[config.mk]
export PLATFORM = asap7
export DESIGN_NAME = grn_floyd_ctrl_flat
export DESIGN_NICKNAME = d
export VERILOG_FILES = /design/src/rtl/grn_floyd_ctrl_if.sv /design/src/rtl/grn_floyd_ctrl.sv /design/src/flat_wrapper.sv
export SDC_FILE = /design/constraint.sdc
export NUM_CORES = 1
export LEC_CHECK = 0
export BUFFER_PORTS_ARGS = -buffer_cell BUFx4_ASAP7_75t_R
export CORE_ASPECT_RATIO = 0.5
export CORE_MARGIN = 1
export CORE_UTILIZATION = 50
export CORNER = TC
export CTS_CLUSTER_SIZE = 20
export DETAILED_ROUTE_END_ITERATION = 8
export PLACE_DENSITY = 0.74
export SYNTH_ARGS = -nofsm -noshare
export SYNTH_HDL_FRONTEND = slang
export SYNTH_SLANG_ARGS = --single-unit
[constraint.sdc]
# times in ps, capacitances in fF
create_clock -name clk -period 460 [get_ports clk]
set_input_delay 115 -clock clk [delete_from_list [all_inputs] [get_ports clk]]
set_output_delay 115 -clock clk [all_outputs]
set_load 1 [all_outputs]
[src/rtl/grn_floyd_ctrl_if.sv]
// Handshake bundle between the host/node array and the Floyd cycle-detection controller.
// The master side is the host plus node array; the slave side is the controller.
interface grn_floyd_ctrl_if #(
  parameter int N_NODES = 8,
  parameter int CNT_W   = 16
);
  logic               start;
  logic [N_NODES-1:0] init_in;
  logic [CNT_W-1:0]   max_steps;
  logic [N_NODES-1:0] s0_vec;
  logic [N_NODES-1:0] s1_vec;
  logic               reset_nos;
  logic [N_NODES-1:0] init_state;
  logic               start_s0;
  logic               start_s1;
  logic               busy;
  logic               done;
  logic               timeout;
  logic [CNT_W-1:0]   meet_steps;
  logic [CNT_W-1:0]   period;
  logic [N_NODES-1:0] attractor;

  modport master (
    output start, init_in, max_steps, s0_vec, s1_vec,
    input  reset_nos, init_state, start_s0, start_s1, busy, done, timeout,
           meet_steps, period, attractor
  );

  modport slave (
    input  start, init_in, max_steps, s0_vec, s1_vec,
    output reset_nos, init_state, start_s0, start_s1, busy, done, timeout,
           meet_steps, period, attractor
  );
endinterface

[src/rtl/grn_floyd_ctrl.sv]
// Floyd tortoise/hare controller for one GRN node bank.
// It finds the attractor of the network trajectory and then measures its period.
module grn_floyd_ctrl #(
  parameter int N_NODES = 8,
  parameter int CNT_W   = 16
) (
  input logic            clk,
  input logic            rst,
  grn_floyd_ctrl_if.slave bus
);

  typedef enum logic [2:0] {IDLE, LOAD, RUN, PER, DONE} state_e;

  state_e             state_q, state_d;
  logic [N_NODES-1:0] init_state_q, init_state_d;
  logic [N_NODES-1:0] attractor_q, attractor_d;
  logic [CNT_W-1:0]   meet_steps_q, meet_steps_d;
  logic [CNT_W-1:0]   period_q, period_d;
  logic [CNT_W-1:0]   k_q, k_d;
  logic [CNT_W-1:0]   p_q, p_d;
  logic               done_q, done_d;
  logic               timeout_q, timeout_d;

  logic hit;
  logic match;
  logic accept;

  // The hare leads by exactly twice the tortoise's steps only on even k.
  assign hit   = (k_q >= CNT_W'(2)) && !k_q[0] && (bus.s0_vec == bus.s1_vec);
  assign match = (p_q != '0) && (bus.s1_vec == bus.s0_vec);
  // The first DONE cycle has done still low, so a start there is dropped.
  assign accept = bus.start && ((state_q == IDLE) || ((state_q == DONE) && done_q));

  always_ff @(posedge clk or negedge rst) begin
    if (!rst) begin
      state_q      <= IDLE;
      init_state_q <= '0;
      attractor_q  <= '0;
      meet_steps_q <= '0;
      period_q     <= '0;
      k_q          <= '0;
      p_q          <= '0;
      done_q       <= 1'b0;
      timeout_q    <= 1'b0;
    end else begin
      state_q      <= state_d;
      init_state_q <= init_state_d;
      attractor_q  <= attractor_d;
      meet_steps_q <= meet_steps_d;
      period_q     <= period_d;
      k_q          <= k_d;
      p_q          <= p_d;
      done_q       <= done_d;
      timeout_q    <= timeout_d;
    end
  end

  always_comb begin
    state_d      = state_q;
    init_state_d = init_state_q;
    attractor_d  = attractor_q;
    meet_steps_d = meet_steps_q;
    period_d     = period_q;
    k_d          = k_q;
    p_d          = p_q;
    done_d       = done_q;
    timeout_d    = timeout_q;

    if (accept) begin
      init_state_d = bus.init_in;
      done_d       = 1'b0;
      timeout_d    = 1'b0;
      state_d      = LOAD;
    end else begin
      unique case (state_q)
        IDLE: ;
        LOAD: begin
          k_d     = '0;
          state_d = RUN;
        end
        RUN: begin
          if (hit) begin
            meet_steps_d = k_q;
            attractor_d  = bus.s0_vec;
            p_d          = '0;
            state_d      = PER;
          end else if (k_q == bus.max_steps) begin
            timeout_d = 1'b1;
            period_d  = '0;
            state_d   = DONE;
          end else begin
            k_d = k_q + CNT_W'(1);
          end
        end
        PER: begin
          if (match) begin
            period_d = p_q;
            state_d  = DONE;
          end else if (p_q == bus.max_steps) begin
            timeout_d = 1'b1;
            period_d  = '0;
            state_d   = DONE;
          end else begin
            p_d = p_q + CNT_W'(1);
          end
        end
        DONE: done_d = 1'b1;
        default: state_d = IDLE;
      endcase
    end
  end

  // Step strobes are withheld in the detection cycle so the vectors stay frozen.
  always_comb begin
    bus.reset_nos = 1'b0;
    bus.start_s0  = 1'b0;
    bus.start_s1  = 1'b0;
    bus.busy      = 1'b0;
    unique case (state_q)
      LOAD: begin
        bus.reset_nos = 1'b1;
        bus.busy      = 1'b1;
      end
      RUN: begin
        bus.start_s0 = !hit;
        bus.start_s1 = !hit;
        bus.busy     = 1'b1;
      end
      PER: begin
        bus.start_s1 = !match;
        bus.busy     = 1'b1;
      end
      default: ;
    endcase
  end

  assign bus.init_state = init_state_q;
  assign bus.attractor  = attractor_q;
  assign bus.meet_steps = meet_steps_q;
  assign bus.period     = period_q;
  assign bus.done       = done_q;
  assign bus.timeout    = timeout_q;

endmodule

[src/flat_wrapper.sv]
// flat-port wrapper written by rule: the top's interface ports become plain ports
module grn_floyd_ctrl_flat 
#(
  parameter int N_NODES = 8,
  parameter int CNT_W   = 16
)
  (clk, rst, bus_start, bus_init_in, bus_max_steps, bus_s0_vec, bus_s1_vec, bus_reset_nos, bus_init_state, bus_start_s0, bus_start_s1, bus_busy, bus_done, bus_timeout, bus_meet_steps, bus_period, bus_attractor);
  grn_floyd_ctrl_if #(.N_NODES(N_NODES), .CNT_W(CNT_W)) bus_i ();
  input logic clk;
  input logic rst;
  input wire logic [$bits(bus_i.start)-1:0] bus_start;
  input wire logic [$bits(bus_i.init_in)-1:0] bus_init_in;
  input wire logic [$bits(bus_i.max_steps)-1:0] bus_max_steps;
  input wire logic [$bits(bus_i.s0_vec)-1:0] bus_s0_vec;
  input wire logic [$bits(bus_i.s1_vec)-1:0] bus_s1_vec;
  output wire logic [$bits(bus_i.reset_nos)-1:0] bus_reset_nos;
  output wire logic [$bits(bus_i.init_state)-1:0] bus_init_state;
  output wire logic [$bits(bus_i.start_s0)-1:0] bus_start_s0;
  output wire logic [$bits(bus_i.start_s1)-1:0] bus_start_s1;
  output wire logic [$bits(bus_i.busy)-1:0] bus_busy;
  output wire logic [$bits(bus_i.done)-1:0] bus_done;
  output wire logic [$bits(bus_i.timeout)-1:0] bus_timeout;
  output wire logic [$bits(bus_i.meet_steps)-1:0] bus_meet_steps;
  output wire logic [$bits(bus_i.period)-1:0] bus_period;
  output wire logic [$bits(bus_i.attractor)-1:0] bus_attractor;
  assign bus_i.start = bus_start;
  assign bus_i.init_in = bus_init_in;
  assign bus_i.max_steps = bus_max_steps;
  assign bus_i.s0_vec = bus_s0_vec;
  assign bus_i.s1_vec = bus_s1_vec;
  assign bus_reset_nos = bus_i.reset_nos;
  assign bus_init_state = bus_i.init_state;
  assign bus_start_s0 = bus_i.start_s0;
  assign bus_start_s1 = bus_i.start_s1;
  assign bus_busy = bus_i.busy;
  assign bus_done = bus_i.done;
  assign bus_timeout = bus_i.timeout;
  assign bus_meet_steps = bus_i.meet_steps;
  assign bus_period = bus_i.period;
  assign bus_attractor = bus_i.attractor;
  grn_floyd_ctrl #(.N_NODES(N_NODES), .CNT_W(CNT_W)) u_core (.clk(clk), .rst(rst), .bus(bus_i));
endmodule
[asap7_excerpts/config.mk]
# From asap7/config.mk (excerpt)
# The design's config.mk overrides what is set with ?=.
export DONT_USE_CELLS          = *x1p*_ASAP7* *xp*_ASAP7*
export DONT_USE_CELLS          += SDF* ICG*
export IO_PLACER_H             ?= M4
export IO_PLACER_V             ?= M5
export MIN_ROUTING_LAYER       ?= M2
export MIN_CLK_ROUTING_LAYER   ?= M4
export MAX_ROUTING_LAYER       ?= M7
[asap7_excerpts/tech.lef]
# From asap7/lef/asap7_tech_1x_201209.lef (excerpt)
LAYER M2
  TYPE ROUTING ;
  DIRECTION HORIZONTAL ;
  WIDTH 0.018 ;
  PITCH 0.045 0.036 ;
END M2
LAYER M3
  TYPE ROUTING ;
  DIRECTION VERTICAL ;
  PITCH 0.036 ;
  WIDTH 0.018 ;
END M3
LAYER M4
  TYPE ROUTING ;
  DIRECTION HORIZONTAL ;
  PITCH 0.048 ;
  WIDTH 0.024 ;
END M4
LAYER M5
  TYPE ROUTING ;
  DIRECTION VERTICAL ;
  PITCH 0.048 ;
  WIDTH 0.024 ;
END M5
LAYER M6
  TYPE ROUTING ;
  DIRECTION HORIZONTAL ;
  PITCH 0.064 ;
  WIDTH 0.032 ;
END M6
LAYER M7
  TYPE ROUTING ;
  DIRECTION VERTICAL ;
  PITCH 0.064 ;
  WIDTH 0.032 ;
  TYPE ROUTING ;
  DIRECTION VERTICAL ;
END M7
# From asap7/lef/asap7sc7p5t_28_R_1x_220121a.lef (excerpt)
SITE asap7sc7p5t
  CLASS CORE ;
  SIZE 0.054 BY 0.270 ;
END asap7sc7p5t
[asap7_excerpts/setRC.tcl]
# From asap7/setRC.tcl (excerpt)
# Resistance in kohm and capacitance in fF, per um of wire. Final timing uses extracted values instead.
set_layer_rc -layer M2 -resistance 4.62311E-02 -capacitance 1.84542E-01
set_layer_rc -layer M3 -resistance 3.63251E-02 -capacitance 1.53955E-01
set_layer_rc -layer M4 -resistance 2.03083E-02 -capacitance 1.89434E-01
set_layer_rc -layer M5 -resistance 1.93005E-02 -capacitance 1.71593E-01
set_layer_rc -layer M6 -resistance 1.18619E-02 -capacitance 1.76146E-01
set_layer_rc -layer M7 -resistance 1.25311E-02 -capacitance 1.47030E-01
set_wire_rc -signal -resistance 3.23151E-02 -capacitance 1.73323E-01
set_wire_rc -clock -resistance 5.13971E-02 -capacitance 1.44549E-01
[asap7_excerpts/cells.lib]
/* Excerpt of the cell library that the flow read, with its values unchanged. Cells: for some kinds
   of gate, the type with the most instances after synthesis (run 1). Some cells of the worst setup
   path after synthesis (run 1) are included. Some of that path's arcs have their delay table, with
   only the index points near the path's slews and loads. Where several tables fit an arc's edges,
   the slowest sets its delay; tables that set no delay on this path are left out. The other tables
   are samples, cut to their first index points. Units and nominal conditions, the same in each
   file, are given once. Everything else is left out. */
/* asap7/lib/NLDM/asap7sc7p5t_AO_RVT_TT_nldm_211120.lib.gz */
library (asap7sc7p5t_AO_RVT_TT_nldm_211120) {
  delay_model : table_lookup;
  capacitive_load_unit (1,ff);
  leakage_power_unit : "1pW";
  time_unit : "1ps";
  voltage_unit : "1V";
  nom_temperature : 25;
  nom_voltage : 0.7;
  operating_conditions (PVT_0P7V_25C) {
    process : 1;
    temperature : 25;
    voltage : 0.7;
  }
  cell (AO21x1_ASAP7_75t_R) {
    area : 0.08748;
    leakage_power () {
      value : 121.333;
    }
    pin (Y) {
      direction : output;
      function : "(A1 * A2) + (B)";
      max_capacitance : 46.08;
    }
    pin (A1) {
      direction : input;
      capacitance : 0.556025;
      rise_capacitance : 0.556025;
      fall_capacitance : 0.547479;
    }
    pin (A2) {
      direction : input;
      capacitance : 0.57002;
      rise_capacitance : 0.57002;
      fall_capacitance : 0.56961;
    }
    pin (B) {
      direction : input;
      capacitance : 0.570737;
      rise_capacitance : 0.56451;
      fall_capacitance : 0.570737;
    }
  }
}
/* asap7/lib/NLDM/asap7sc7p5t_INVBUF_RVT_TT_nldm_220122.lib.gz */
library (asap7sc7p5t_INVBUF_RVT_TT_nldm_211120) {
  lu_table_template (delay_template_7x7_x1) {
    variable_1 : input_net_transition;
    variable_2 : total_output_net_capacitance;
  }
  cell (BUFx3_ASAP7_75t_R) {
    area : 0.08748;
    pin (Y) {
      direction : output;
      function : "A";
      max_capacitance : 92.16;
      timing () {
        related_pin : "A";
        timing_sense : positive_unate;
        timing_type : combinational;
        cell_fall (delay_template_7x7_x1) {
          index_1 ("5, 10, 20, 40");
          index_2 ("2.88, 5.76");
          values ( \
            "18.8667, 22.6254", \
            "20.5664, 24.3236", \
            "24.2364, 27.9728", \
            "30.5576, 34.4179" \
          );
        }
      }
    }
    pin (A) {
      direction : input;
      capacitance : 0.62959;
      rise_capacitance : 0.62959;
      fall_capacitance : 0.629566;
    }
  }
  cell (INVx1_ASAP7_75t_R) {
    area : 0.04374;
    leakage_power () {
      value : 51.1588;
    }
    pin (Y) {
      direction : output;
      function : "!A";
      max_capacitance : 46.08;
    }
    pin (A) {
      direction : input;
      capacitance : 0.619928;
      rise_capacitance : 0.619928;
      fall_capacitance : 0.619647;
    }
  }
}
/* asap7/lib/NLDM/asap7sc7p5t_OA_RVT_TT_nldm_211120.lib.gz */
library (asap7sc7p5t_OA_RVT_TT_nldm_211120) {
  lu_table_template (delay_template_7x7_x1) {
    variable_1 : input_net_transition;
    variable_2 : total_output_net_capacitance;
  }
  cell (OA21x2_ASAP7_75t_R) {
    area : 0.10206;
    pin (Y) {
      direction : output;
      function : "(A1 * B) + (A2 * B)";
      max_capacitance : 92.16;
      timing () {
        related_pin : "A1";
        timing_sense : positive_unate;
        timing_type : combinational;
        cell_fall (delay_template_7x7_x1) {
          index_1 ("10, 20, 40");
          index_2 ("1.44, 2.88, 5.76");
          values ( \
            "25.1168, 28.5936, 34.3381", \
            "27.6404, 31.1131, 36.8611", \
            "32.2388, 35.7356, 41.5246" \
          );
        }
      }
    }
    pin (A1) {
      direction : input;
      capacitance : 0.554684;
      rise_capacitance : 0.547145;
      fall_capacitance : 0.554684;
    }
    pin (A2) {
      direction : input;
      capacitance : 0.584891;
      rise_capacitance : 0.583924;
      fall_capacitance : 0.584891;
    }
    pin (B) {
      direction : input;
      capacitance : 0.572654;
      rise_capacitance : 0.572654;
      fall_capacitance : 0.565111;
    }
  }
}
/* asap7/lib/NLDM/asap7sc7p5t_SEQ_RVT_TT_nldm_220123.lib */
library (asap7sc7p5t_SEQ_RVT_TT_nldm_220123) {
  power_lut_template (passive_power_template_7x1) {
    variable_1 : input_transition_time;
  }
  cell (DFFASRHQNx1_ASAP7_75t_R) {
    area : 0.37908;
    leakage_power () {
      value : 288.555;
    }
    pin (QN) {
      direction : output;
      function : "IQN";
      max_capacitance : 46.08;
    }
    pin (CLK) {
      direction : input;
      capacitance : 0.462899;
      rise_capacitance : 0.462899;
      fall_capacitance : 0.461096;
      internal_power () {
        when : "(!D * !RESETN * !SETN * !QN)";
        rise_power (passive_power_template_7x1) {
          index_1 ("5, 10");
          values ( \
            "0.267014, 0.264108" \
          );
        }
      }
    }
    pin (D) {
      direction : input;
      capacitance : 0.561679;
      rise_capacitance : 0.561679;
      fall_capacitance : 0.558755;
    }
    pin (RESETN) {
      direction : input;
      capacitance : 0.73979;
      rise_capacitance : 0.73979;
      fall_capacitance : 0.737324;
    }
    pin (SETN) {
      direction : input;
      capacitance : 1.07945;
      rise_capacitance : 1.07724;
      fall_capacitance : 1.07945;
    }
    ff (IQN,IQNN) {
      clear : "!SETN";
      clocked_on : "CLK";
      next_state : "!D";
      preset : "!RESETN";
    }
  }
}
/* asap7/lib/NLDM/asap7sc7p5t_SIMPLE_RVT_TT_nldm_211120.lib.gz */
library (asap7sc7p5t_SIMPLE_RVT_TT_nldm_211120) {
  lu_table_template (delay_template_7x7_x1) {
    variable_1 : input_net_transition;
    variable_2 : total_output_net_capacitance;
  }
  cell (NAND2x1_ASAP7_75t_R) {
    area : 0.08748;
    leakage_power () {
      value : 91.2355;
    }
    pin (Y) {
      direction : output;
      function : "(!A) + (!B)";
      max_capacitance : 46.08;
    }
    pin (A) {
      direction : input;
      capacitance : 0.990183;
      rise_capacitance : 0.990183;
      fall_capacitance : 0.953971;
    }
    pin (B) {
      direction : input;
      capacitance : 0.990331;
      rise_capacitance : 0.988843;
      fall_capacitance : 0.990331;
    }
  }
  cell (OR2x2_ASAP7_75t_R) {
    area : 0.08748;
    pin (Y) {
      direction : output;
      function : "(A) + (B)";
      max_capacitance : 92.16;
      timing () {
        related_pin : "A";
        timing_sense : positive_unate;
        timing_type : combinational;
        cell_fall (delay_template_7x7_x1) {
          index_1 ("10, 20");
          index_2 ("1.44, 2.88");
          values ( \
            "24.6665, 28.09", \
            "27.2694, 30.695" \
          );
        }
      }
    }
    pin (A) {
      direction : input;
      capacitance : 0.506717;
      rise_capacitance : 0.495458;
      fall_capacitance : 0.506717;
    }
    pin (B) {
      direction : input;
      capacitance : 0.520764;
      rise_capacitance : 0.520764;
      fall_capacitance : 0.519559;
    }
  }
  cell (OR4x1_ASAP7_75t_R) {
    area : 0.10206;
    pin (Y) {
      direction : output;
      function : "(A) + (B) + (C) + (D)";
      max_capacitance : 46.08;
      timing () {
        related_pin : "D";
        timing_sense : positive_unate;
        timing_type : combinational;
        cell_fall (delay_template_7x7_x1) {
          index_1 ("5, 10");
          index_2 ("0.72, 1.44");
          values ( \
            "36.674, 40.7448", \
            "37.6846, 41.7428" \
          );
        }
      }
    }
    pin (A) {
      direction : input;
      capacitance : 0.596175;
      rise_capacitance : 0.596175;
      fall_capacitance : 0.592498;
    }
    pin (B) {
      direction : input;
      capacitance : 0.551855;
      rise_capacitance : 0.541074;
      fall_capacitance : 0.551855;
    }
    pin (C) {
      direction : input;
      capacitance : 0.547777;
      rise_capacitance : 0.537029;
      fall_capacitance : 0.547777;
    }
    pin (D) {
      direction : input;
      capacitance : 0.567232;
      rise_capacitance : 0.554792;
      fall_capacitance : 0.567232;
    }
  }
  cell (OR5x1_ASAP7_75t_R) {
    area : 0.11664;
    pin (Y) {
      direction : output;
      function : "(A) + (B) + (C) + (D) + (E)";
      max_capacitance : 46.08;
      timing () {
        related_pin : "A";
        timing_sense : positive_unate;
        timing_type : combinational;
        cell_fall (delay_template_7x7_x1) {
          index_1 ("5, 10, 20, 40");
          index_2 ("0.72, 1.44, 2.88");
          values ( \
            "36.8071, 41.353, 48.6272", \
            "37.5952, 42.1319, 49.4016", \
            "39.6662, 44.2094, 51.4692", \
            "45.0645, 49.4377, 56.6735" \
          );
        }
      }
    }
    pin (A) {
      direction : input;
      capacitance : 0.516661;
      rise_capacitance : 0.516661;
      fall_capacitance : 0.515297;
    }
    pin (B) {
      direction : input;
      capacitance : 0.469667;
      rise_capacitance : 0.458156;
      fall_capacitance : 0.469667;
    }
    pin (C) {
      direction : input;
      capacitance : 0.468006;
      rise_capacitance : 0.456165;
      fall_capacitance : 0.468006;
    }
    pin (D) {
      direction : input;
      capacitance : 0.468636;
      rise_capacitance : 0.457041;
      fall_capacitance : 0.468636;
    }
    pin (E) {
      direction : input;
      capacitance : 0.505944;
      rise_capacitance : 0.493509;
      fall_capacitance : 0.505944;
    }
  }
  cell (XOR2x2_ASAP7_75t_R) {
    area : 0.16038;
    leakage_power () {
      value : 239.295;
    }
    pin (Y) {
      direction : output;
      function : "(A * !B) + (!A * B)";
      max_capacitance : 92.16;
      timing () {
        related_pin : "B";
        timing_sense : negative_unate;
        timing_type : combinational;
        when : "A";
        cell_fall (delay_template_7x7_x1) {
          index_1 ("5, 10, 20");
          index_2 ("1.44, 2.88, 5.76");
          values ( \
            "26.5914, 29.5925, 34.7584", \
            "27.749, 30.7431, 35.9129", \
            "29.9044, 32.8951, 38.0709" \
          );
        }
      }
    }
    pin (A) {
      direction : input;
      capacitance : 0.920837;
      rise_capacitance : 0.839147;
      fall_capacitance : 0.920837;
    }
    pin (B) {
      direction : input;
      capacitance : 0.972031;
      rise_capacitance : 0.972031;
      fall_capacitance : 0.964337;
    }
  }
}
Word-level counts from Yosys, hierarchy flattened
Cells that the tools add are included. Widths: inputs -> output; s select.

Register bits: 85. Input port bits: 43. Output and inout port bits: 54. Word-level logic and storage cells: 88.

Add/sub/neg operators: 2. Magnitude comparators: 1. Equality and inequality tests: 22. Muxes and demuxes: 30. Bitwise operators: 1. Reductions and logical operators: 23.

Operators by type and width (count): $mux 16 (9); $pmux 16 s2 (3); $add 16x1->16 const B (2); $eq 16x16->1 (2); $eq 8x8->1 (2); $ge 16x2->1 const B (1); $reduce_bool 16->1 (1); $mux 3 (5); $reduce_and 5->1 (3); $pmux 3 s4 (1); $mux 1 (10); $ne 3x1->1 const B (3); $ne 2x2->1 const B (4); $ne 4x1->1 const B (2); $eq 3x2->1 const B (2); $ne 2x1->1 const B (3); $ne 3x3->1 const B (2); $reduce_and 3->1 (2); $reduce_bool 2->1 (3); $logic_and 1x1->1 (5); $pmux 1 s2 (2); $reduce_and 4->1 (1); $eq 3x1->1 const B (1); $eq 3x3->1 const B (1); 7 further kinds (9).

Longest topological paths before layout
Gate-level depths: netlist (run 1).

Depth after elaboration: 6. Mapped depth: 10. Depth with buffers taken out: 7.

Least setup slack after synthesis (run 1)
No wires, ideal clock.

Path kind: input -> output. Start point: input bus_s1_vec[3]. End point: output bus_start_s1. Arrival time: 309.0 ps. Data required time: 345.0 ps. Slack: 36.0 ps. Stages on the path: 7. Buffers on the path: 2. Cells stage by stage: XOR2x2 -> OR4x1 -> OR5x1 -> BUFx3 -> OA21x2 -> BUFx3 -> OR2x2.

Longest elaborated chain between the ends: 4. Elaborated cells between the ends (all ways): 7. Those cells by class: 2 x eq/ne; 1 x mux; 4 x reduce/logical.

RTL lines: start: declaration (RTL line flat_wrapper.sv:15) `input wire logic [$bits(bus_i.s1_vec)-1:0] bus_s1_vec;`; $eq 8x8->1 (RTL line grn_floyd_ctrl.sv:29, grn_floyd_ctrl.sv:30); $logic_and 1x1->1, on equally long branches (RTL line grn_floyd_ctrl.sv:30, grn_floyd_ctrl.sv:29); $logic_not 1->1, on equally long branches (RTL line grn_floyd_ctrl.sv:130, grn_floyd_ctrl.sv:126); $pmux 1 s2 (*) (RTL line grn_floyd_ctrl.sv:119) `unique case (state_q)`; end: declaration (RTL line flat_wrapper.sv:19) `output wire logic [$bits(bus_i.start_s1)-1:0] bus_start_s1;`.

Every way passes the cells marked *; elsewhere a longest branch is shown, timed or not.

Worst setup path after layout (run 1)
Start point: input bus_s0_vec[3]. End point: output bus_start_s1.

Longest elaborated chain between the ends: 4. Elaborated cells between the ends (all ways): 7. Those cells by class: 2 x eq/ne; 1 x mux; 4 x reduce/logical.

RTL lines: start: declaration (RTL line flat_wrapper.sv:14) `input wire logic [$bits(bus_i.s0_vec)-1:0] bus_s0_vec;`; $eq 8x8->1 (RTL line grn_floyd_ctrl.sv:29, grn_floyd_ctrl.sv:30); $logic_and 1x1->1, on equally long branches (RTL line grn_floyd_ctrl.sv:30, grn_floyd_ctrl.sv:29); $logic_not 1->1, on equally long branches (RTL line grn_floyd_ctrl.sv:130, grn_floyd_ctrl.sv:126); $pmux 1 s2 (*) (RTL line grn_floyd_ctrl.sv:119).

Marks and branches as above.

Cells and area after synthesis (run 1), for the excerpt's cell types
Instances and area: INVx1 (count 88, area 3.849 um2); DFFASRHQNx1 (count 85, area 32.222 um2); AO21x1 (count 53, area 4.636 um2); XOR2x2 (count 24, area 3.849 um2); NAND2x1 (count 24, area 2.100 um2); OA21x2 (count 20, area 2.041 um2); OR4x1 (count 13, area 1.327 um2); OR2x2 (count 6, area 0.525 um2); OR5x1 (count 4, area 0.467 um2); BUFx3 (count 4, area 0.350 um2); types not in the excerpt (20) (count 179, area 19.202 um2); all cells (count 500, area 70.567 um2).

Cell delays on the worst setup path before layout (run 1)
No wires, ideal clock.

Path kind: input -> output. Input arrival: 115.0 ps.

Arc by arc: XOR2x2 (pins B to Y, transitions rise to fall, slew at the input 0.0 ps, fanout 1, load capacitance 0.57 fF, arc delay 23.6 ps, arrival at the output 138.6 ps); OR4x1 (pins D to Y, transitions fall to fall, slew at the input 9.0 ps, fanout 1, load capacitance 0.52 fF, arc delay 36.3 ps, arrival at the output 174.9 ps); OR5x1 (pins A to Y, transitions fall to fall, slew at the input 12.6 ps, fanout 1, load capacitance 0.63 fF, arc delay 37.6 ps, arrival at the output 212.5 ps); BUFx3 (pins A to Y, transitions fall to fall, slew at the input 15.5 ps, fanout 7, load capacitance 5.08 fF, arc delay 25.4 ps, arrival at the output 237.9 ps); OA21x2 (pins A1 to Y, transitions fall to fall, slew at the input 16.1 ps, fanout 1, load capacitance 0.63 fF, arc delay 24.7 ps, arrival at the output 262.6 ps); BUFx3 (pins A to Y, transitions fall to fall, slew at the input 8.7 ps, fanout 6, load capacitance 4.14 fF, arc delay 21.8 ps, arrival at the output 284.4 ps); OR2x2 (pins A to Y, transitions fall to fall, slew at the input 14.0 ps, fanout 1, load capacitance 1.00 fF, arc delay 24.7 ps, arrival at the output 309.0 ps).

Arrival time: 309.0 ps. Data required time: 345.0 ps. Slack: 36.0 ps.

==> qor.csv, run 1 <==
stage,metric,value,unit
power,vdd_drop_max,2561,uV
route,wl_per_cell,1.906,um
route,drt-total-wl,1426,um
route,vias,5136,
clock_tree,cts_max_level,3,
route,drt_iter0_drc,113,
timing,rsz0062_at_grt,false,
outcome,outcome,"complete, no violations",
finish,drive_gt1_share,31.98,%
worst_hold_path,whs_endpoint,u_core.bus.period[14],
clock_tree,numCtsBuffers,9,
worst_setup_path,cpMaxStageDelayCell,OR5x1,
floorplanning,rows,30,
global_route,grt_first_pass_wirelength,2265,um
global_route,grt_max_degree,86,
clock_tree,cts-root-buf,BUFx4,
synthesis,synth.cell_area,70.57,sq um
global_route,grt_remaining_overflow,0,
timing,drv_slew,0,
finish,fin_area,86.88,sq um
worst_setup_path,timing.critical_path.buf_inv,2,
synthesis,ys_warn_count,1,
worst_setup_path,cp_slowest_stage_delay,46,ps
clock_tree,cts_sinks,85,
finish,diodes,0,
route,ant_nets,0,
finish,syn_to_final_growth,23.12,%
clock_tree,clkTransAtPathRegs,27,ps
place,dpl.hpwl,1078,um
synthesis,syn_avg_cell_area,0.1411,sq um
worst_setup_path,r2r_cells,8,
floorplanning,core,135.6,sq um
power,p_leak,71.89,nW
finish,final_common_cell,BUFx4,
timing,hold_viol,0,
timing,relSlewSlack,12.13,%
timing,fmaxAchievable,2255,MHz
synthesis,syn_inst,500,
floorplanning,die-area,195.5,sq um
synthesis,synthArstFlopShare,100.0,%
global_route,track_usage,9.009,%
worst_setup_path,crit_path_max_fanout,3,
worst_setup_path,start_kind,input pin,
place,port_buffers,96,
synthesis,synth_seq_cells,85,
timing,post-route-period-util,96.42,%
clock_tree,cts_hold_buf,0,
worst_setup_path,cp_top_family,simple AND/OR/NAND/NOR gates,
timing,fin_skew,5.187,ps
global_route,first_global_vias,4683,
worst_hold_path,whs_path_depth,1,
clock_tree,cts_buffer_depth,2,
worst_setup_path,r2r-end,u_core.k_q[15],
timing,setup_violations,0,
floorplanning,initial_core_util,52.04,%
route,drtPass1Iterations,4,
worst_setup_path,crit_arrival,329,ps
clock_tree,cts_tree,done,
worst_setup_path,cp_cell_sequence,BUFx4 > XOR2x2 > OR4x1 > OR5x1 > OA21x2 > OR2x2 > BUFx4,
place,post_dp_cell_area,84.94,sq um
worst_setup_path,crit-reg2reg-launch,u_core.k_q[1],
timing,worst_hold_slack,56.14,ps
worst_setup_path,rrSetupSlack,47,ps
place,gp_congestion,0.5722,
worst_setup_path,crit_path_end_kind,output port,
floorplanning,die_x,18.80,um
finish,nets,726,
clock_tree,ctsResizeCount,0,
clock_tree,clock_latency,65,ps
synthesis,synth_top_flop_cell,DFFASRHQNx1,
synthesis,synth_seq_area_share,45.66,%
finish,final_cell_mix,"BUFx4, INVx1, DFFASRHQNx1, TIEHIx1, AO21x1",
worst_setup_path,timing_worst_setup_path_type,input pin to output port,
worst_hold_path,min-delay-start,u_core.bus.period[14],
floorplanning,ioPinCount,97,
worst_setup_path,worstPathRequired,345,ps
timing,fin_crit,443.5,ps
worst_setup_path,worst_path_most_repeated_cell,BUFx4,
flow_run,maxCapViolations,0,
timing,tightest_slew,281.2,ps
route,drc,0,
route,via_per_inst,6.866,
worst_hold_path,hp-class,flip-flop to flip-flop,
floorplanning,dieHeight,10.40,um
timing,fin_tns_setup,0,ps
power,powerDensity,7004,nW/um^2
synthesis,synth.distinct_cells,30,
where the power goes:
group | internal (mW) | switching [mW]
combinational | 0.140 | 0.141
sequential | 0.183 | 0.0231
clock | 0.0451 | 0.0763
total | 0.368 | 0.240
worst max path at each step:
stage	cells past startpoint	to	from	slack [ps]
3_3_place_gp	7	bus_start_s1	bus_s0_vec[3]	19
4_1_cts	6	bus_start_s1	u_core.p_q[14]	5
3_5_place_dp	7	bus_start_s1	bus_s0_vec[3]	16
5_1_grt	6	bus_start_s1	u_core.k_q[7]	5
6_report	7	bus_start_s1	bus_s0_vec[3]	16
2_1_floorplan	7	bus_start_s1	bus_s1_vec[3]	36
registers in the layout, indices dropped and copies added, names as in the netlist:
register / count
u_core.k_q: 16
u_core.bus.done: 1
u_core.state_q: 3
u_core.bus.meet_steps: 16
u_core.bus.period: 16
u_core.p_q: 16
u_core.bus.attractor: 8
u_core.bus.timeout: 1
u_core.bus.init_state: 8
cell type report:
type                            count  area (sq um)
Fill cell                         755         48.71
Tap cell                           60         1.750
Multi-Input combinational cell    300         32.35
Inverter                           88         3.849
Timing Repair Buffer              114         11.49
Clock buffer                       11         1.064
Sequential cell                    85         32.22
Clock inverter                      5        0.4374
Tie cell                           85         3.718
per-stage QoR:
step | power [mW] | std cells | setup slack (ps) | utilization (%)
floorplan | 0.4237 | 584 | 35.96 | -
global placement | 0.4872 | 727 | 19.22 | 62.65
detailed placement | 0.4887 | 727 | 16.41 | 62.65
CTS | 0.6077 | 743 | 4.879 | 63.75
global route | 0.6318 | 748 | 4.703 | 64.08
finish | 0.6086 | 748 | 16.45 | 64.08
per-layer routing:
metal	GRT usage, %	up-vias	wire, um
M2	21.79	2783	565
M5	3.676	0	84
M7	0	-	0
M1	-	1949	-
M3	16.48	314	646
M4	2.673	90	130
M6	0	0	0
synthesized netlist by cell type (2+ instances only):
library cell | count | area (sq um)
INVx1 | 88 | 3.849
DFFASRHQNx1 | 85 | 32.22
AO21x1 | 53 | 4.636
NAND2x1 | 24 | 2.100
XOR2x2 | 24 | 3.849
AND3x1 | 21 | 1.837
BUFx2 | 20 | 1.458
OA21x2 | 20 | 2.041
AND2x2 | 18 | 1.575
OAI22x1 | 18 | 2.624
OR3x1 | 18 | 1.575
NOR2x1 | 16 | 1.400
XNOR2x2 | 16 | 2.566
AND4x1 | 14 | 1.429
OR4x1 | 13 | 1.327
OAI21x1 | 9 | 1.050
AND5x1 | 7 | 0.8165
AO22x1 | 7 | 0.9185
OR2x2 | 6 | 0.5249
AO22x2 | 4 | 0.5832
BUFx3 | 4 | 0.3499
OR5x1 | 4 | 0.4666
AOI21x1 | 3 | 0.3499
BUFx6f | 2 | 0.2916
kinds of logic after synthesis:
group,share of synthesized area (%)
buf+inv,8.430
xor+xnor,9.091
flops,45.66
compound gates,18.04
simple gates,18.72
other cells,0.06198
what timing repair did:
item | CTS | global route
setup buffers | 0 | 5
hold endpoints to repair | 0 | 0
endpoints found under the setup margin | 0 | 1
Note: power is estimated with default switching activity, not from simulation.
==> run 2: changes to the inputs <==
--- a/config.mk
+++ b/config.mk
@@ -12,7 +12,7 @@
 export CORNER = TC
 export CTS_CLUSTER_SIZE = 20
 export DETAILED_ROUTE_END_ITERATION = 8
-export PLACE_DENSITY = 0.74
+export PLACE_DENSITY = 0.71
 export SYNTH_ARGS = -nofsm -noshare
 export SYNTH_HDL_FRONTEND = slang
 export SYNTH_SLANG_ARGS = --single-unit
==> qor.csv, run 2 (synthesis gave the netlist of run 1 again) <==
stage,metric,value,unit,change
floorplanning,initial_core_util,52.04,%,unchanged
timing,fmaxAchievable,2228,MHz,-1.2%
clock_tree,clock_latency,66,ps,about the same
timing,drv_slew,0,,unchanged
worst_setup_path,crit_arrival,334,ps,+5 ps
place,dpl.hpwl,1076,um,-0.20%
finish,n_fill_cell,789,,+4.5%
floorplanning,die-area,195.5,sq um,unchanged
global_route,track_usage,8.995,%,-0.014 points
timing,fin_skew,6.013,ps,+0.8265 ps
worst_setup_path,timing_worst_setup_path_type,flip-flop to output port,,
floorplanning,core,135.6,sq um,unchanged
clock_tree,cts_tree,done,,
power,p_leak,72.27,nW,+0.54%
timing,fin_tns_setup,0,ps,unchanged
timing,hold_viol,0,,unchanged
route,drt-total-wl,1422,um,-0.28%
worst_hold_path,hp-class,flip-flop to flip-flop,,
outcome,outcome,"complete, no violations",,
power,vdd_drop_max,2592,uV,+1.2%
global_route,grt_remaining_overflow,0,,unchanged
clock_tree,ctsResizeCount,0,,unchanged
route,drt_iter0_drc,82,,-27%
global_route,grt_busiest_layer,M2,,
global_route,grt_use_m4,3.159,%,+0.49 points
clock_tree,cts_sinks,85,,unchanged
finish,final_core_util,64.13,%,about the same
floorplanning,dieHeight,10.40,um,unchanged
clock_tree,postCtsSetupBuffers,0,,unchanged
clock_tree,cts_buffer_depth,2,,unchanged
floorplanning,ioPinCount,97,,unchanged
worst_setup_path,cpMaxStageDelayCell,DFFASRHQNx1,,
timing,setup_violations,0,,unchanged
route,m2_length,552,um,-2.3%
route,via_per_inst,7.017,,+2.2%
finish,nets,727,,+0.14%
timing,post-route-period-util,97.55,%,+1.1 points
timing,relSlewSlack,29.75,%,+18 points
worst_setup_path,cp_top_family,flip-flops,,
finish,syn_to_final_growth,23.22,%,about the same
timing,tightest_slew,224.8,ps,-56.39 ps
worst_setup_path,worstPathRequired,345,ps,about the same
finish,diodes,0,,unchanged
route,drc,0,,unchanged
global_route,first_global_vias,4779,,+2.0%
finish,drive_gt1_share,31.98,%,unchanged
clock_tree,numCtsBuffers,9,,unchanged
global_route,m2_usage,21.80,%,about the same
global_route,grt_util_m3,16.25,%,-0.24 points
global_route,grt_max_degree,86,,unchanged
finish,register_area,32.22,sq um,unchanged
place,port_buffers,96,,unchanged
clock_tree,cts_hold_buf,0,,unchanged
worst_setup_path,cp_cell_sequence,AND4x1 > AND5x1 > AO21x1 > OA21x2 > BUFx3 > BUFx4,,
floorplanning,die_x,18.80,um,unchanged
route,wl_m4,142,um,+9.2%
worst_setup_path,crit_path_end_kind,output port,,
route,m3WireLength,646,um,unchanged
route,wl_per_cell,1.901,um,-0.28%
worst_setup_path,cp_slowest_stage_delay,83,ps,+37 ps
worst_setup_path,timing.critical_path.buf_inv,2,,unchanged
place,gp_congestion,0.5796,,+1.3%
route,ant_nets,0,,unchanged
worst_setup_path,crit_path_max_fanout,7,,+4
power,powerDensity,6926,nW/um^2,-1.1%
worst_setup_path,start_kind,flip-flop,,
clock_tree,clkTransAtPathRegs,24,ps,-3 ps
finish,multi_input_area,32.35,sq um,unchanged
timing,worst_hold_slack,56.44,ps,+0.2950 ps
finish,final_common_cell,BUFx4,,
floorplanning,rows,30,,unchanged
finish,fin_area,86.96,sq um,about the same
clock_tree,cts_max_level,3,,unchanged
finish,final_cell_mix,"BUFx4, INVx1, DFFASRHQNx1, TIEHIx1, AO21x1",,
timing,fin_crit,448.7,ps,+5.199 ps
flow_run,maxCapViolations,0,,unchanged
clock_tree,cts-root-buf,BUFx4,,
timing,rsz0062_at_grt,false,,
place,post_dp_cell_area,85.32,sq um,+0.45%
route,drtPass1Iterations,4,,unchanged
global_route,grt_first_pass_wirelength,2274,um,+0.40%
route,vias,5249,,+2.2%
run 2: cell types whose count changed in the layout (fill, tap and decap cells not counted):
cell,change
BUFx6f,+2
INVx5,-2
BUFx3,-1
INVx3,+1
run 2: routing by layer:
layer / up-vias / part of all wire (%)
M7: - / 0
M6: 0 / 0
M5: 2 / 5.6
M4: 79 / 10
M3: 351 / 45
M2: 2867 / 39
M1: 1950 / -
run 2: final timing paths:
path	startpoint	end	slack (ps)	depth (start not counted)
min in group asynchronous	rst	u_core.bus.attractor[7]	76	1
worst max register to register	u_core.k_q[1]	u_core.k_q[15]	62	7
worst max-delay path	u_core.k_q[1]	bus_start_s0	11	6
worst min register to register	u_core.bus.period[4]	u_core.bus.period[4]	56	1
worst min-delay path	u_core.bus.period[4]	u_core.bus.period[4]	56	1
max in group asynchronous	rst	u_core.p_q[12]	321	1
run 2: metrics by stage:
step / std cells / setup slack (ps) / power (mW)
floorplan: 584 / 35.96 / 0.4237
global placement: 730 / 18.23 / 0.4897
detailed placement: 730 / 15.96 / 0.4907
CTS: 745 / 6.195 / 0.6039
global route: 748 / 0.2424 / 0.6246
finish: 748 / 11.25 / 0.6022
run 2: power by group:
group | switching [mW] | total [mW] | internal, mW
clock | 0.0728 | 0.116 | 0.0432
combinational | 0.143 | 0.283 | 0.140
sequential | 0.0202 | 0.204 | 0.183
total | 0.236 | 0.602 | 0.366
run 2: cell type report:
type	instances	area share (%)
Sequential cell	85	37.06
Timing Repair Buffer	115	13.45
Clock inverter	4	0.3521
Multi-Input combinational cell	300	37.21
Inverter	88	4.427
Tap cell	60	2.012
Clock buffer	11	1.224
Tie cell	85	4.276
run 2: worst register-to-register path, delay by kind of cell (launching register included):
family | cells | stage delay (ps)
flops | 1 | 85
compound gates | 1 | 17
simple gates | 6 | 283
==> run 3: changes to the inputs <==
--- a/config.mk
+++ b/config.mk
@@ -10,9 +10,11 @@
 export CORE_MARGIN = 1
 export CORE_UTILIZATION = 50
 export CORNER = TC
+export CTS_BUF_LIST = BUFx8_ASAP7_75t_R BUFx16f_ASAP7_75t_R
 export CTS_CLUSTER_SIZE = 20
 export DETAILED_ROUTE_END_ITERATION = 8
 export PLACE_DENSITY = 0.71
+export RECOVER_POWER = 25
 export SYNTH_ARGS = -nofsm -noshare
 export SYNTH_HDL_FRONTEND = slang
 export SYNTH_SLANG_ARGS = --single-unit
==> qor.csv, run 3 (synthesis gave the netlist of run 1 again) <==
stage,metric,value,unit,change
finish,multi_input_area,32.35,sq um,unchanged
route,vias,5245,,-0.076%
power,powerDensity,7262,nW/um^2,+4.8%
worst_setup_path,start_kind,input pin,,
global_route,grt_first_pass_wirelength,2278,um,+0.18%
clock_tree,clkTransAtPathRegs,16,ps,-8 ps
finish,final_common_cell,BUFx4,,
finish,n_fill_cell,785,,-0.51%
worst_hold_path,hp-class,flip-flop to flip-flop,,
route,via_per_inst,7.040,,+0.33%
clock_tree,cts_tree,done,,
power,vdd_drop_max,2487,uV,-4.0%
floorplanning,ioPinCount,97,,unchanged
floorplanning,initial_core_util,52.04,%,unchanged
timing,setup_violations,0,,unchanged
floorplanning,rows,30,,unchanged
finish,final_core_util,64.35,%,+0.23 points
floorplanning,dieHeight,10.40,um,unchanged
timing,setup_ws,15.04,ps,+3.789 ps
worst_setup_path,crit_path_max_fanout,5,,-2
place,port_buffers,96,,unchanged
place,post-place-ws,15.96,ps,unchanged
floorplanning,core,135.6,sq um,unchanged
finish,drive_gt1_share,31.39,%,-0.59 points
route,drtPass1Iterations,4,,unchanged
outcome,violations,max-slew violations,,
timing,rsz0062_at_grt,false,,
clock_tree,cts_max_level,3,,unchanged
finish,register_area,32.22,sq um,unchanged
route,drt-total-wl,1422,um,unchanged
finish,nets,724,,-0.41%
floorplanning,die-area,195.5,sq um,unchanged
clock_tree,cts_sinks,85,,unchanged
finish,diodes,0,,unchanged
timing,fin_skew,3.754,ps,-2.259 ps
place,placedCellCount,730,,unchanged
route,wl_per_cell,1.909,um,+0.40%
place,gp_congestion,0.5796,,unchanged
timing,post-route-period-util,96.73,%,-0.82 points
global_route,grt_max_degree,86,,unchanged
finish,final_cell_mix,"BUFx4, INVx1, DFFASRHQNx1, TIEHIx1, AO21x1",,
place,post_dp_cell_area,85.32,sq um,unchanged
timing,fin_crit,445.0,ps,-3.790 ps
route,drc,0,,unchanged
timing,fin_tns_setup,0,ps,unchanged
clock_tree,cts-root-buf,BUFx8,,
worst_setup_path,crit_arrival,330,ps,-4 ps
global_route,first_global_vias,4766,,-0.27%
timing,fmaxAchievable,2247,MHz,+0.85%
timing,relSlewSlack,-28.08,%,-58 points
power,power,0.6337,mW,+5.2%
route,ant_nets,0,,unchanged
place,dpl.hpwl,1076,um,unchanged
flow_run,maxCapViolations,0,,unchanged
clock_tree,clock_latency,55,ps,-11 ps
floorplanning,die_x,18.80,um,unchanged
finish,final_cells,745,,-0.40%
clock_tree,cts_buffer_depth,2,,unchanged
timing,tightest_slew,409.8,ps,+185.1 ps
clock_tree,numCtsBuffers,9,,unchanged
worst_setup_path,worstPathRequired,345,ps,about the same
global_route,grt_remaining_overflow,0,,unchanged
timing,worst_hold_slack,56.83,ps,+0.3893 ps
finish,syn_to_final_growth,23.66,%,
global_route,track_usage,9.042,%,+0.047 points
worst_setup_path,crit_path_end_kind,output port,,
clock_tree,cts_hold_buf,0,,unchanged
clock_tree,ctsResizeCount,0,,unchanged
clock_tree,postCtsSetupBuffers,0,,unchanged
power,p_leak,72.59,nW,+0.43%
outcome,outcome,finished with violations,,
route,drt_iter0_drc,98,,+20%
finish,fin_area,87.26,sq um,+0.35%
timing,hold_viol,0,,unchanged
worst_setup_path,timing_worst_setup_path_type,input pin to output port,,
timing,drv_slew,86,,+86
-- run 3: cell types whose count changed in the layout (fill, tap and decap cells not counted) --
cell | before | now
BUFx4 | 105 | 95
BUFx8 | 0 | 9
INVx1 | 88 | 90
BUFx2 | 2 | 1
BUFx3 | 15 | 12
-- run 3: area by class of cell --
cell class | count | share of cell area [%]
flip-flops and latches | 85 | 36.93
clock buffers | 9 | 1.805
clock inverters | 6 | 0.4511
tie cells | 85 | 4.261
inverters | 88 | 4.411
well taps | 60 | 2.005
repair buffers | 112 | 13.07
multi-input cells | 300 | 37.08
-- run 3: path summary, 6_finish.rpt --
kind	startpoint	endpoint	slack, ps	cells past startpoint
setup reg to reg	u_core.k_q[1]	u_core.k_q[15]	62	7
hold / removal	u_core.bus.period[4]	u_core.bus.period[4]	57	1
hold reg to reg	u_core.bus.period[4]	u_core.bus.period[4]	57	1
min in group asynchronous	rst	u_core.bus.attractor[7]	125	1
max in group asynchronous	rst	u_core.bus.init_state[6]	235	1
setup / recovery	bus_s0_vec[3]	bus_start_s0	15	7
-- run 3: report_power, final --
group | internal, mW | switching [mW] | total (mW)
Sequential | 0.185 | 0.0202 | 0.205
Combinational | 0.140 | 0.143 | 0.282
Clock | 0.0709 | 0.0756 | 0.147
Total | 0.395 | 0.238 | 0.634
-- run 3: per-layer routing --
metal  global-route usage (%)  up-vias  routed length (um)
M1                          -     1944                   -
M2                      21.70     2886                 564
M3                      16.44      337                 643
M4                      3.078       78                 134
M5                      3.612        0                  80
M6                          0        0                   0
M7                          0        -                   0
-- run 3: worst max-delay path: stages --
cell and delay [ps]:
BUFx4 23, XOR2x2 26, OR4x1 37, OR5x1 49
OA21x2 30, BUFx3 22, BUFx4 27
